--- src/rtl/alu_reg32.sv ---
// Two-operand ALU (add/sub/and/or) with combinational result and flags,
// plus a load-enabled result register with synchronous clear.
module alu_reg32 #(
    parameter int WIDTH = 32
) (
    input  logic             Clk,
    input  logic             Clr,
    input  logic             En,
    input  logic [WIDTH-1:0] X,
    input  logic [WIDTH-1:0] Y,
    input  logic [1:0]       Aluc,
    output logic [WIDTH-1:0] R,
    output logic             Z,
    output logic             V,
    output logic [WIDTH-1:0] Q,
    output logic [WIDTH-1:0] Qn,
    output logic             Zq
);

    localparam int MSB = WIDTH - 1;

    logic             sub;
    logic [WIDTH-1:0] b_eff;
    logic [WIDTH-1:0] addsub;

    // Subtract shares the adder: X + ~Y + 1.
    assign sub    = Aluc[0];
    assign b_eff  = sub ? ~Y : Y;
    assign addsub = X + b_eff + {{(WIDTH-1){1'b0}}, sub};

    always_comb begin
        R = '0;
        V = 1'b0;
        unique case (Aluc)
            2'b00, 2'b01: begin
                R = addsub;
                // Operands of equal sign into the adder yielding a different sign.
                V = (X[MSB] == b_eff[MSB]) && (addsub[MSB] != X[MSB]);
            end
            2'b10: R = X & Y;
            2'b11: R = X | Y;
            default: R = '0;
        endcase
    end

    assign Z = (R == '0);

    always_ff @(posedge Clk) begin
        if (Clr) begin
            Q  <= '0;
            Zq <= 1'b1;
        end else if (En) begin
            Q  <= R;
            Zq <= Z;
        end
    end

    assign Qn = ~Q;

endmodule

--- config.mk ---
export PLATFORM = asap7
export DESIGN_NAME = alu_reg32
export DESIGN_NICKNAME = d
export VERILOG_FILES = /design/src/rtl/alu_reg32.sv
export SDC_FILE = /design/constraint.sdc
export NUM_CORES = 1
export LEC_CHECK = 0
export BUFFER_PORTS_ARGS = -buffer_cell BUFx2_ASAP7_75t_R
export CELL_PAD_IN_SITES_DETAIL_PLACEMENT = 2
export CELL_PAD_IN_SITES_GLOBAL_PLACEMENT = 2
export CORE_MARGIN = 2
export CORE_UTILIZATION = 36
export CORNER = BC
export DETAILED_ROUTE_END_ITERATION = 12
export PLACE_DENSITY_LB_ADDON = 0.25
export SLEW_MARGIN = 20
export SYNTH_ARGS = -nofsm -noshare
export SYNTH_HDL_FRONTEND = slang
export SYNTH_SLANG_ARGS = --single-unit
--- constraint.sdc ---
# times in ps, capacitances in fF
create_clock -name Clk -period 761 [get_ports Clk]
set_input_delay 76.1 -clock Clk [delete_from_list [all_inputs] [get_ports Clk]]
set_output_delay 76.1 -clock Clk [all_outputs]
set_load 2 [all_outputs]
==> flow_summary.toml, run 1 <==
[detailed_routing]
wirelength_mm = 3.96
antenna_left = 0
drc_errors = 0
drt_pass1_iterations = 4
drt-wirelength-per-cell_um = 2.76
viasPerCell = 8.08
via_count = 11600
drt_iter0_drc = 249

[clocking]
ctsHtreeMaxLevel = 2
cts_tree = "built"
ctsResizeCount = 0
cts_buffers = 5
cts-root-buf = "BUFx4"
postCtsSetupBuffers = 0
cts_num_sinks = 33
clk_path_buf_depth = 2
ctsHoldBuffers = 0
clk_pin_slew_ps = 16
insertion_delay_ps = 42

[final_layout]
syn_to_final_growth_pct = 6.83
fin_cells = 1435
utilization_pct = 39.2
layout-drive-gt1-share_pct = 38.4
antenna_cells = 0
design_area_um2 = 137
nFillCells = 2423
final_net_count = 1367

[worst_setup_path]
cp_max_fo = 54
crit_path_frequent_cell = "AND5x2"
timing.rr.start = "Q[6]$_SDFFE_PP0P_"
critPathKind = "primary input to primary output"
crit_path_max_incr_delay_ps = 46
critPathLaunchType = "primary input"
crit_start = "Aluc[0]"
cpMaxStageDelayCell = "INVx4"
reg2reg_slack_ps = 676
crit_chain = "BUFx3 -> INVx4 -> OA21x2 -> FAx1 -> NAND2x1 -> OAI21x1 -> AO32x2 -> AO32x1 -> OA211x2 -> AO221x1 -> OR3x1 -> NAND3x1 -> AND5x1 -> AND5x2 -> AND5x2 -> BUFx2"
worstPathRequired_ps = 685
arrival_ps = 584
worstSetupEndpointType = "primary output"

[synth]
async_reset_ff_share_pct = 0
yosysTopAreaCellShare_pct = 7.77
yosys_warnings = 1
synth_area_per_cell_um2 = 0.104
syn_inst = 1231
synthesis.nets = 1301
netlist_area_um2 = 128
yosysUniqueCellTypes = 44
ys.flop_type = "DFFHQNx1"
ys_top_cells_by_area = "NAND2x1, DFFHQNx1, OR3x1"
yosysSeqAreaShare_pct = 7.49
ys_seq_elements = 33
synth_top_area_cell = "NAND2x1"

[timing]
final_max_slew_viol_count = 0
layout_setup_ws_ps = 101
finalClockSkew_ps = 0
slew_headroom_pct = 30.0
clock.fmax_mhz = 1510
hold_viol_final = 0
rsz0062_at_grt = "no"
fin_crit_ps = 660
fin_crit_sh_pct = 86.7
fin_tns_setup_ps = 0
worst_pin_slew_ps = 224
setup-violations-final = 0

[placed_design]
dp_slack_ps = 110
io_buffers = 167
hpwl_mm = 3.19
gp_congestion = 0.594
dp.cells = 1428
placed_area_um2 = 136

[flow_run]
maxCapViolCount = 0

[die]
core-area_um2 = 350
fp.dieH_um = 22.9
die-area_um2 = 524
rows = 69
boundaryPins = 168
initial_core_util_pct = 36.7
dieWidth_um = 22.9

[pwr]
p_per_area_nw_per_um2 = 3230
power_leakage_nw = 89.8
ir_drop_mv = 0.737

[global_routing]
groute.usage.overall_pct = 8.70
grt_max_degree = 128
grt_pass1_wl_mm = 6.03
grt_pass1_vias = 10800
gr-total-overflow = 0

[hold_path]
worstHoldStart = "Q[15]$_SDFFE_PP0P_"
worstHoldPathType = "flop to flop"

[outcome]
outcome = "completed"
==> state kept, by name, summed over array words and instances (netlist names) <==
register,count
Q,32
Zq,1
==> where the power goes <==
part | leakage (nW) | switching [mW] | internal, mW
Combinational | 83.8 | 0.177 | 0.140
Clock | 0.658 | 0.0233 | 0.0252
Sequential | 5.26 | 0.00486 | 0.0726
Total | 89.8 | 0.205 | 0.238
==> cell type report <==
type	instances	area (µm²)	area share [%]
clock inverters	1	0.0729	0.0531
flip-flops and latches	33	9.62	7.01
multi-input cells	948	104	75.7
inverters	137	6.04	4.40
repair buffers	172	12.8	9.33
clock buffers	6	0.744	0.542
well taps	138	4.02	2.93
==> worst paths after layout <==
kind | to | cells after the start
setup / recovery | Z | 16
hold / removal | Q[15]$_SDFFE_PP0P_ | 2
setup reg to reg | Q[6]$_SDFFE_PP0P_ | 2
hold reg to reg | Q[15]$_SDFFE_PP0P_ | 2
==> logic make-up after synthesis <==
group	Yosys count	share of synthesized area, %
DFF	33	7.49
xor gates and xnor gates	59	7.38
AOI/OAI and AO/OA	349	32.7
and+or+nand+nor	503	36.9
buffers and inverters	250	11.6
adders and majority gates	37	3.84
==> synth_stat cells (35+ instances only) <==
master and count:
AOI21x1 38, AND2x2 60, OR2x2 35, AO21x1 88
OR4x1 46, NAND2x1 114, OA21x2 38, BUFx2 96
OA211x2 66, INVx1 136, MAJx2 36, AND3x1 51
XNOR2x2 38, OR3x1 95
==> critical path, delay by kind of cell <==
kind | cells | cell delay, ps
AO/OA/AOI/OAI | 6 | 193
AND/OR/NAND/NOR | 6 | 161
buffers and inverters | 3 | 91
adder cells (fa/ha/maj) | 1 | 32
==> placed cells by master, fill, tap and decap left out, types with 9 or more instances in the layout <==
master	instances
NOR2x1	31
AO31x2	9
AO221x1	21
MAJx2	36
AND4x1	23
OA21x2	38
XNOR2x2	38
OR3x1	95
AND5x1	15
AO22x1	10
OAI21x1	32
AOI211x1	10
DFFHQNx1	33
NAND2x1	114
AOI21x1	38
AND3x1	51
AO211x2	9
AO21x1	88
OR2x2	35
OR4x1	46
AO32x1	10
XOR2x2	20
BUFx2	166
INVx1	136
OA211x2	66
AND2x2	60
OR5x1	15
==> metal layers <==
| layer | wire length (µm) | global-route usage [%] |
|---|---|---|
| M3 | 1820 | 16.8 |
| M6 | 0 | 0 |
| M7 | 0 | 0 |
| M2 | 1800 | 21.8 |
| M5 | 99 | 1.59 |
| M4 | 237 | 1.80 |
==> per-stage QoR <==
step / power [mW] / hold WS, ps
detailed placement: 0.399 / 54.7
CTS: 0.446 / 55.2
global placement: 0.396 / 54.4
global route: 0.462 / 57.0
floorplan: 0.339 / 60.4
finish: 0.444 / 55.1
Power figures use the tool's default switching activity.
==> run 2: changes to the inputs <==
--- a/config.mk
+++ b/config.mk
@@ -13,6 +13,7 @@
 export CORNER = BC
 export DETAILED_ROUTE_END_ITERATION = 12
 export PLACE_DENSITY_LB_ADDON = 0.25
+export RECOVER_POWER = 25
 export SLEW_MARGIN = 20
 export SYNTH_ARGS = -nofsm -noshare
 export SYNTH_HDL_FRONTEND = slang
==> constraint.sdc (replaced) <==
# times in ps, capacitances in fF
create_clock -name Clk -period 761 [get_ports Clk]
set_input_delay 76.1 -clock Clk [delete_from_list [all_inputs] [get_ports Clk]]
set_output_delay 76.1 -clock Clk [all_outputs]
set_load 1 [all_outputs]
==> run 2 against run 1 <==
Die area did not move. Combinational power decreased by 3%. Clock power fell by 1%. Design area about the same. Worst hold slack worse by 0.25 ps. Register-to-register slack about the same. Critical path depth is 1 lower. Clock-buffer cell count did not move. Sequential share of layout area barely moved. Critical path type unchanged.
==> flow_summary.toml, run 2 (synthesis results as in run 1) <==
[global_routing]
grt_pass1_vias = 11000
groute.usage.overall_pct = 8.75
grt_pass1_wl_mm = 6.11
grt_max_degree = 101
gr-total-overflow = 0

[pwr]
pwr-share-seq_pct = 17.8
pwr-share-clk_pct = 11.1
ir_drop_mv = 0.963
p_per_area_nw_per_um2 = 3170
switchingPower_uw = 197
swShare_pct = 45.3
p_int_uw = 238
power_frac_comb_pct = 71.1
power_leakage_nw = 89.8
report.power.total_uw = 436

[worst_setup_path]
crit_path_max_incr_delay_ps = 78
cpMaxStageDelayCell = "BUFx3"
reg2reg_slack_ps = 676
cpLargestDelayFamily = "simple AND/OR/NAND/NOR gates"
critPathLaunchType = "primary input"
timing.critical_path.buf_inv = 4
crit_path_frequent_cell = "OR3x1"
arrival_ps = 565
cp_max_fo = 99
worstSetupEndpointType = "primary output"
critPathKind = "primary input to primary output"
worstPathRequired_ps = 685
crit_chain = "BUFx3 -> BUFx6f -> BUFx3 -> OR3x1 -> NAND2x1 -> AO32x1 -> OR3x1 -> OA211x2 -> AO221x1 -> OR3x1 -> NAND3x1 -> AND5x1 -> AND5x2 -> AND5x2 -> BUFx2"

[final_layout]
antenna_cells = 0
final_cell_mix = "BUFx2, INVx1, NAND2x1, OR3x1, AO21x1"
syn_to_final_growth_pct = 6.90
largest_register = "Q"
fin_cells = 1436
largest_reg_flops = 32
layout-drive-gt1-share_pct = 38.4
layout_commonest_cell = "BUFx2"
top_regs = "Q (32), Zq (1)"
nFillCells = 2343
final_net_count = 1368

[timing]
worst_pin_slew_ps = 297
fin_tns_setup_ps = 0
finalClockSkew_ps = 0
clock.fmax_mhz = 1560
hold_viol_final = 0
fin_crit_sh_pct = 84.2
fin_crit_ps = 641
setup-violations-final = 0
final_max_slew_viol_count = 0
layout_setup_ws_ps = 120
rsz0062_at_grt = "no"
slew_headroom_pct = 7.13

[outcome]
outcome = "completed"

[clocking]
cts_num_sinks = 33
postCtsSetupBuffers = 0
ctsHtreeMaxLevel = 2
ctsHoldBuffers = 0
insertion_delay_ps = 41
cts-root-buf = "BUFx4"
ctsResizeCount = 0
clk_pin_slew_ps = 16
cts_tree = "built"
clk_path_buf_depth = 2
cts_buffers = 5

[detailed_routing]
wl_m4_um = 232
antenna_left = 0
via_count = 11900
wirelength_m2_mm = 1.82
drc_errors = 0
maxUsedRoutingLayer = "M5"
drt_iter0_drc = 264
drt-wirelength-per-cell_um = 2.79
drt_pass1_iterations = 4
viasPerCell = 8.26
wirelength_mm = 4.01
wl_m3_mm = 1.87

[die]
initial_core_util_pct = 36.7
fp.dieH_um = 22.9
core-area_um2 = 350
dieWidth_um = 22.9
boundaryPins = 168
rows = 69
die-area_um2 = 524

[placed_design]
io_buffers = 167
dp_slack_ps = 136
gp_congestion = 0.597
dp.cells = 1429
hpwl_mm = 3.22

[hold_path]
worstHoldPathType = "flop to flop"

[flow_run]
maxCapViolCount = 0
run 2: cell count changes in the layout (fill, tap and decap cells not counted):
cell,delta
BUFx3,+1
run 2: path summary, 6_finish.rpt:
check | endpoint | depth (start not counted) | start
worst min-delay path | Q[15]$_SDFFE_PP0P_ | 2 | Q[15]$_SDFFE_PP0P_
worst min register to register | Q[15]$_SDFFE_PP0P_ | 2 | Q[15]$_SDFFE_PP0P_
worst max register to register | Q[2]$_SDFFE_PP0P_ | 2 | Q[2]$_SDFFE_PP0P_
worst max-delay path | Z | 15 | Aluc[0]
run 2: routing by layer:
| layer | vias up | track usage [%] |
|---|---|---|
| M1 | 4543 | - |
| M2 | 6755 | 21.8 |
| M3 | 484 | 17.3 |
| M4 | 78 | 1.66 |
| M5 | 0 | 1.39 |
| M6 | 0 | 0 |
| M7 | - | 0 |
run 2: cell type report:
class	instances	area (µm²)	share of cell area (%)
Tap cell	138	4.02	2.93
Sequential cell	33	9.62	7.01
Clock inverter	1	0.0729	0.0531
Timing Repair Buffer	173	12.9	9.39
Inverter	137	6.04	4.40
Clock buffer	6	0.744	0.542
Multi-Input combinational cell	948	104	75.7
run 2: worst register-to-register path, stage delays in order, from the launching register on:
cell      delay, ps
DFFHQNx1         45
NAND2x1          11
OA211x2          23
run 2: power by group through the flow:
| stage | Sequential, mW | Combinational [mW] | Clock [mW] |
|---|---|---|---|
| finish | 0.0776 | 0.310 | 0.0481 |
| global placement | 0.0796 | 0.308 | 0 |
| global route | 0.0779 | 0.325 | 0.0509 |
| CTS | 0.0777 | 0.311 | 0.0489 |
| floorplan | 0.0799 | 0.250 | 0 |
| detailed placement | 0.0798 | 0.310 | 0 |
run 2: metrics by stage:
stage                     util [%]  hold WS [ps]  area, µm²
after global placement        39.0          54.3        136
after detailed placement      39.0          54.5        136
final                         39.2          54.9        137
after global routing          39.2          57.4        137
after floorplan                  -          56.8        128
after CTS                     39.2          55.1        137
==> run 3: changes to the inputs <==
--- a/config.mk
+++ b/config.mk
@@ -9,7 +9,7 @@
 export CELL_PAD_IN_SITES_DETAIL_PLACEMENT = 2
 export CELL_PAD_IN_SITES_GLOBAL_PLACEMENT = 2
 export CORE_MARGIN = 2
-export CORE_UTILIZATION = 36
+export CORE_UTILIZATION = 32
 export CORNER = BC
 export DETAILED_ROUTE_END_ITERATION = 12
 export PLACE_DENSITY_LB_ADDON = 0.25
==> constraint.sdc (replaced) <==
# times in ps, capacitances in fF
create_clock -name Clk -period 530 [get_ports Clk]
set_input_delay 53 -clock Clk [delete_from_list [all_inputs] [get_ports Clk]]
set_output_delay 53 -clock Clk [all_outputs]
set_load 1 [all_outputs]
==> run 3 against run 2 <==
Worst hold slack worse by 19 ps. Cell count is 1.3% higher. Clock power is 27% higher. Worst setup slack worse by 110 ps. Core utilization is 4.0 points lower. Clock skew stayed put. Sequential power is 43% higher. Register-to-register slack worse by 230 ps. Total power is 43% higher. Clock-buffer cell count is 1 higher. Largest cell class unchanged.
==> flow_summary.toml, run 3 (synthesis results as in run 1) <==
[pwr]
ir_drop_mv = 1.48
power_leakage_nw = 90.6
report.power.total_uw = 623
p_per_area_nw_per_um2 = 4500

[clocking]
ctsHoldBuffers = 0
cts-root-buf = "BUFx4"
cts_buffers = 5
ctsResizeCount = 0
cts_num_sinks = 33
clk_path_buf_depth = 2
clk_pin_slew_ps = 15
insertion_delay_ps = 41
postCtsSetupBuffers = 0
cts_tree = "built"
ctsHtreeMaxLevel = 2

[final_layout]
utilization_pct = 35.2
syn_to_final_growth_pct = 7.83
final_net_count = 1378
antenna_cells = 0
largest_reg_flops = 32
nFillCells = 2557
top_regs = "Q (32), Zq (1)"
layout-drive-gt1-share_pct = 38.9
largest_register = "Q"
final_cell_mix = "BUFx2, INVx1, NAND2x1, OR3x1, AO21x1"
layout_commonest_cell = "BUFx2"

[detailed_routing]
drt_pass1_iterations = 4
wl_m4_um = 297
wirelength_m2_mm = 1.82
drt_iter0_drc = 314
viasPerCell = 8.14
drt-wirelength-per-cell_um = 2.88
wirelength_mm = 4.19
wl_m3_mm = 1.96
via_count = 11800
antenna_left = 0
drc_errors = 0

[die]
fp.dieH_um = 24.0
die-area_um2 = 578
dieWidth_um = 24.0
rows = 73
core-area_um2 = 394
initial_core_util_pct = 32.6
boundaryPins = 168

[global_routing]
gr-total-overflow = 0
grt_max_degree = 65
grt_pass1_vias = 11000
grt_pass1_wl_mm = 6.29
groute.usage.overall_pct = 8.28

[outcome]
outcome = "completed"

[placed_design]
hpwl_mm = 3.42
gp_congestion = 0.589
io_buffers = 167

[timing]
setup-violations-final = 0
rsz0062_at_grt = "no"
fin_crit_ps = 519
clock.fmax_mhz = 1930
worst_pin_slew_ps = 169
slew_headroom_pct = 47.1
fin_crit_sh_pct = 97.9
finalClockSkew_ps = 0
final_max_slew_viol_count = 0
hold_viol_final = 0
hold_slack_ps = 36.0

[worst_setup_path]
crit_path_max_incr_delay_ps = 50
worstPathRequired_ps = 477
cp_max_fo = 64
timing.rr.start = "Q[24]$_SDFFE_PP0P_"
critPathLaunchType = "primary input"
arrival_ps = 466
reg2reg_to = "Q[24]$_SDFFE_PP0P_"
crit_chain = "BUFx3 -> BUFx6f -> OR3x1 -> AOI22x1 -> AND3x1 -> AO32x1 -> OA211x2 -> BUFx3 -> OR2x2 -> AND5x1 -> AO221x1 -> AND5x1 -> AND5x2 -> AND5x2 -> BUFx2"
cpMaxStageDelayCell = "OR3x1"
reg2reg_slack_ps = 446
worstSetupEndpointType = "primary output"
rr_worst_depth = 2
critPathKind = "primary input to primary output"

[hold_path]
whs_endpoint = "Zq$_SDFFE_PP1P_"
hold_depth = 3
worstHoldStart = "Clr"
worstHoldPathType = "primary input to flop"

[flow_run]
maxCapViolCount = 0
run 3: final cells by class:
cell class | count | area (µm²) | area share (%)
Tap cell | 146 | 4.26 | 3.07
Sequential cell | 33 | 9.62 | 6.95
Inverter | 137 | 6.07 | 4.38
Clock buffer | 7 | 0.700 | 0.505
Multi-Input combinational cell | 948 | 104 | 75.0
Timing Repair Buffer | 183 | 13.9 | 10.1
run 3: stage by stage:
| step | setup TNS, ps | setup slack (ps) | cell area [µm²] | std cells |
|---|---|---|---|---|
| after floorplan | -30.3 | -30.3 | 130 | 1231 |
| after global placement | 0 | 24.2 | 138 | 1447 |
| after detailed placement | 0 | 20.7 | 138 | 1447 |
| after CTS | 0 | 20.0 | 138 | 1454 |
| after global routing | 0 | 5.61 | 138 | 1454 |
| final | 0 | 11.4 | 138 | 1454 |
run 3: worst max path at each step:
stage / cells past startpoint / slack (ps) / start / endpoint
final: 15 / 11 / Aluc[0] / Z
after global routing: 18 / 6 / Aluc[0] / Z
after CTS: 18 / 20 / Aluc[0] / Z
after detailed placement: 18 / 21 / Aluc[0] / Z
after global placement: 18 / 24 / Aluc[0] / Z
after floorplan: 22 / -30 / Aluc[0] / Z
run 3: report_power, final:
part	internal, mW	switching, mW	leakage, nW
Sequential	0.104	0.00708	5.26
Clock	0.0295	0.0317	0.511
Combinational	0.203	0.247	84.8
run 3: routing by layer:
layer | vias up | part of all wire [%] | global-route usage (%)
M4 | 77 | 7.1 | 1.82
M6 | 0 | 0 | 0
M3 | 487 | 47 | 16.5
M5 | 2 | 2.7 | 1.65
M2 | 6699 | 43 | 20.0
M7 | - | 0 | 0
M1 | 4564 | - | -
run 3: worst max-delay path: cells and delay by family:
family,cells,cell delay [ps]
buffers and inverters,4,76
AND/OR/NAND/NOR,7,197
AO/OA/AOI/OAI,4,83
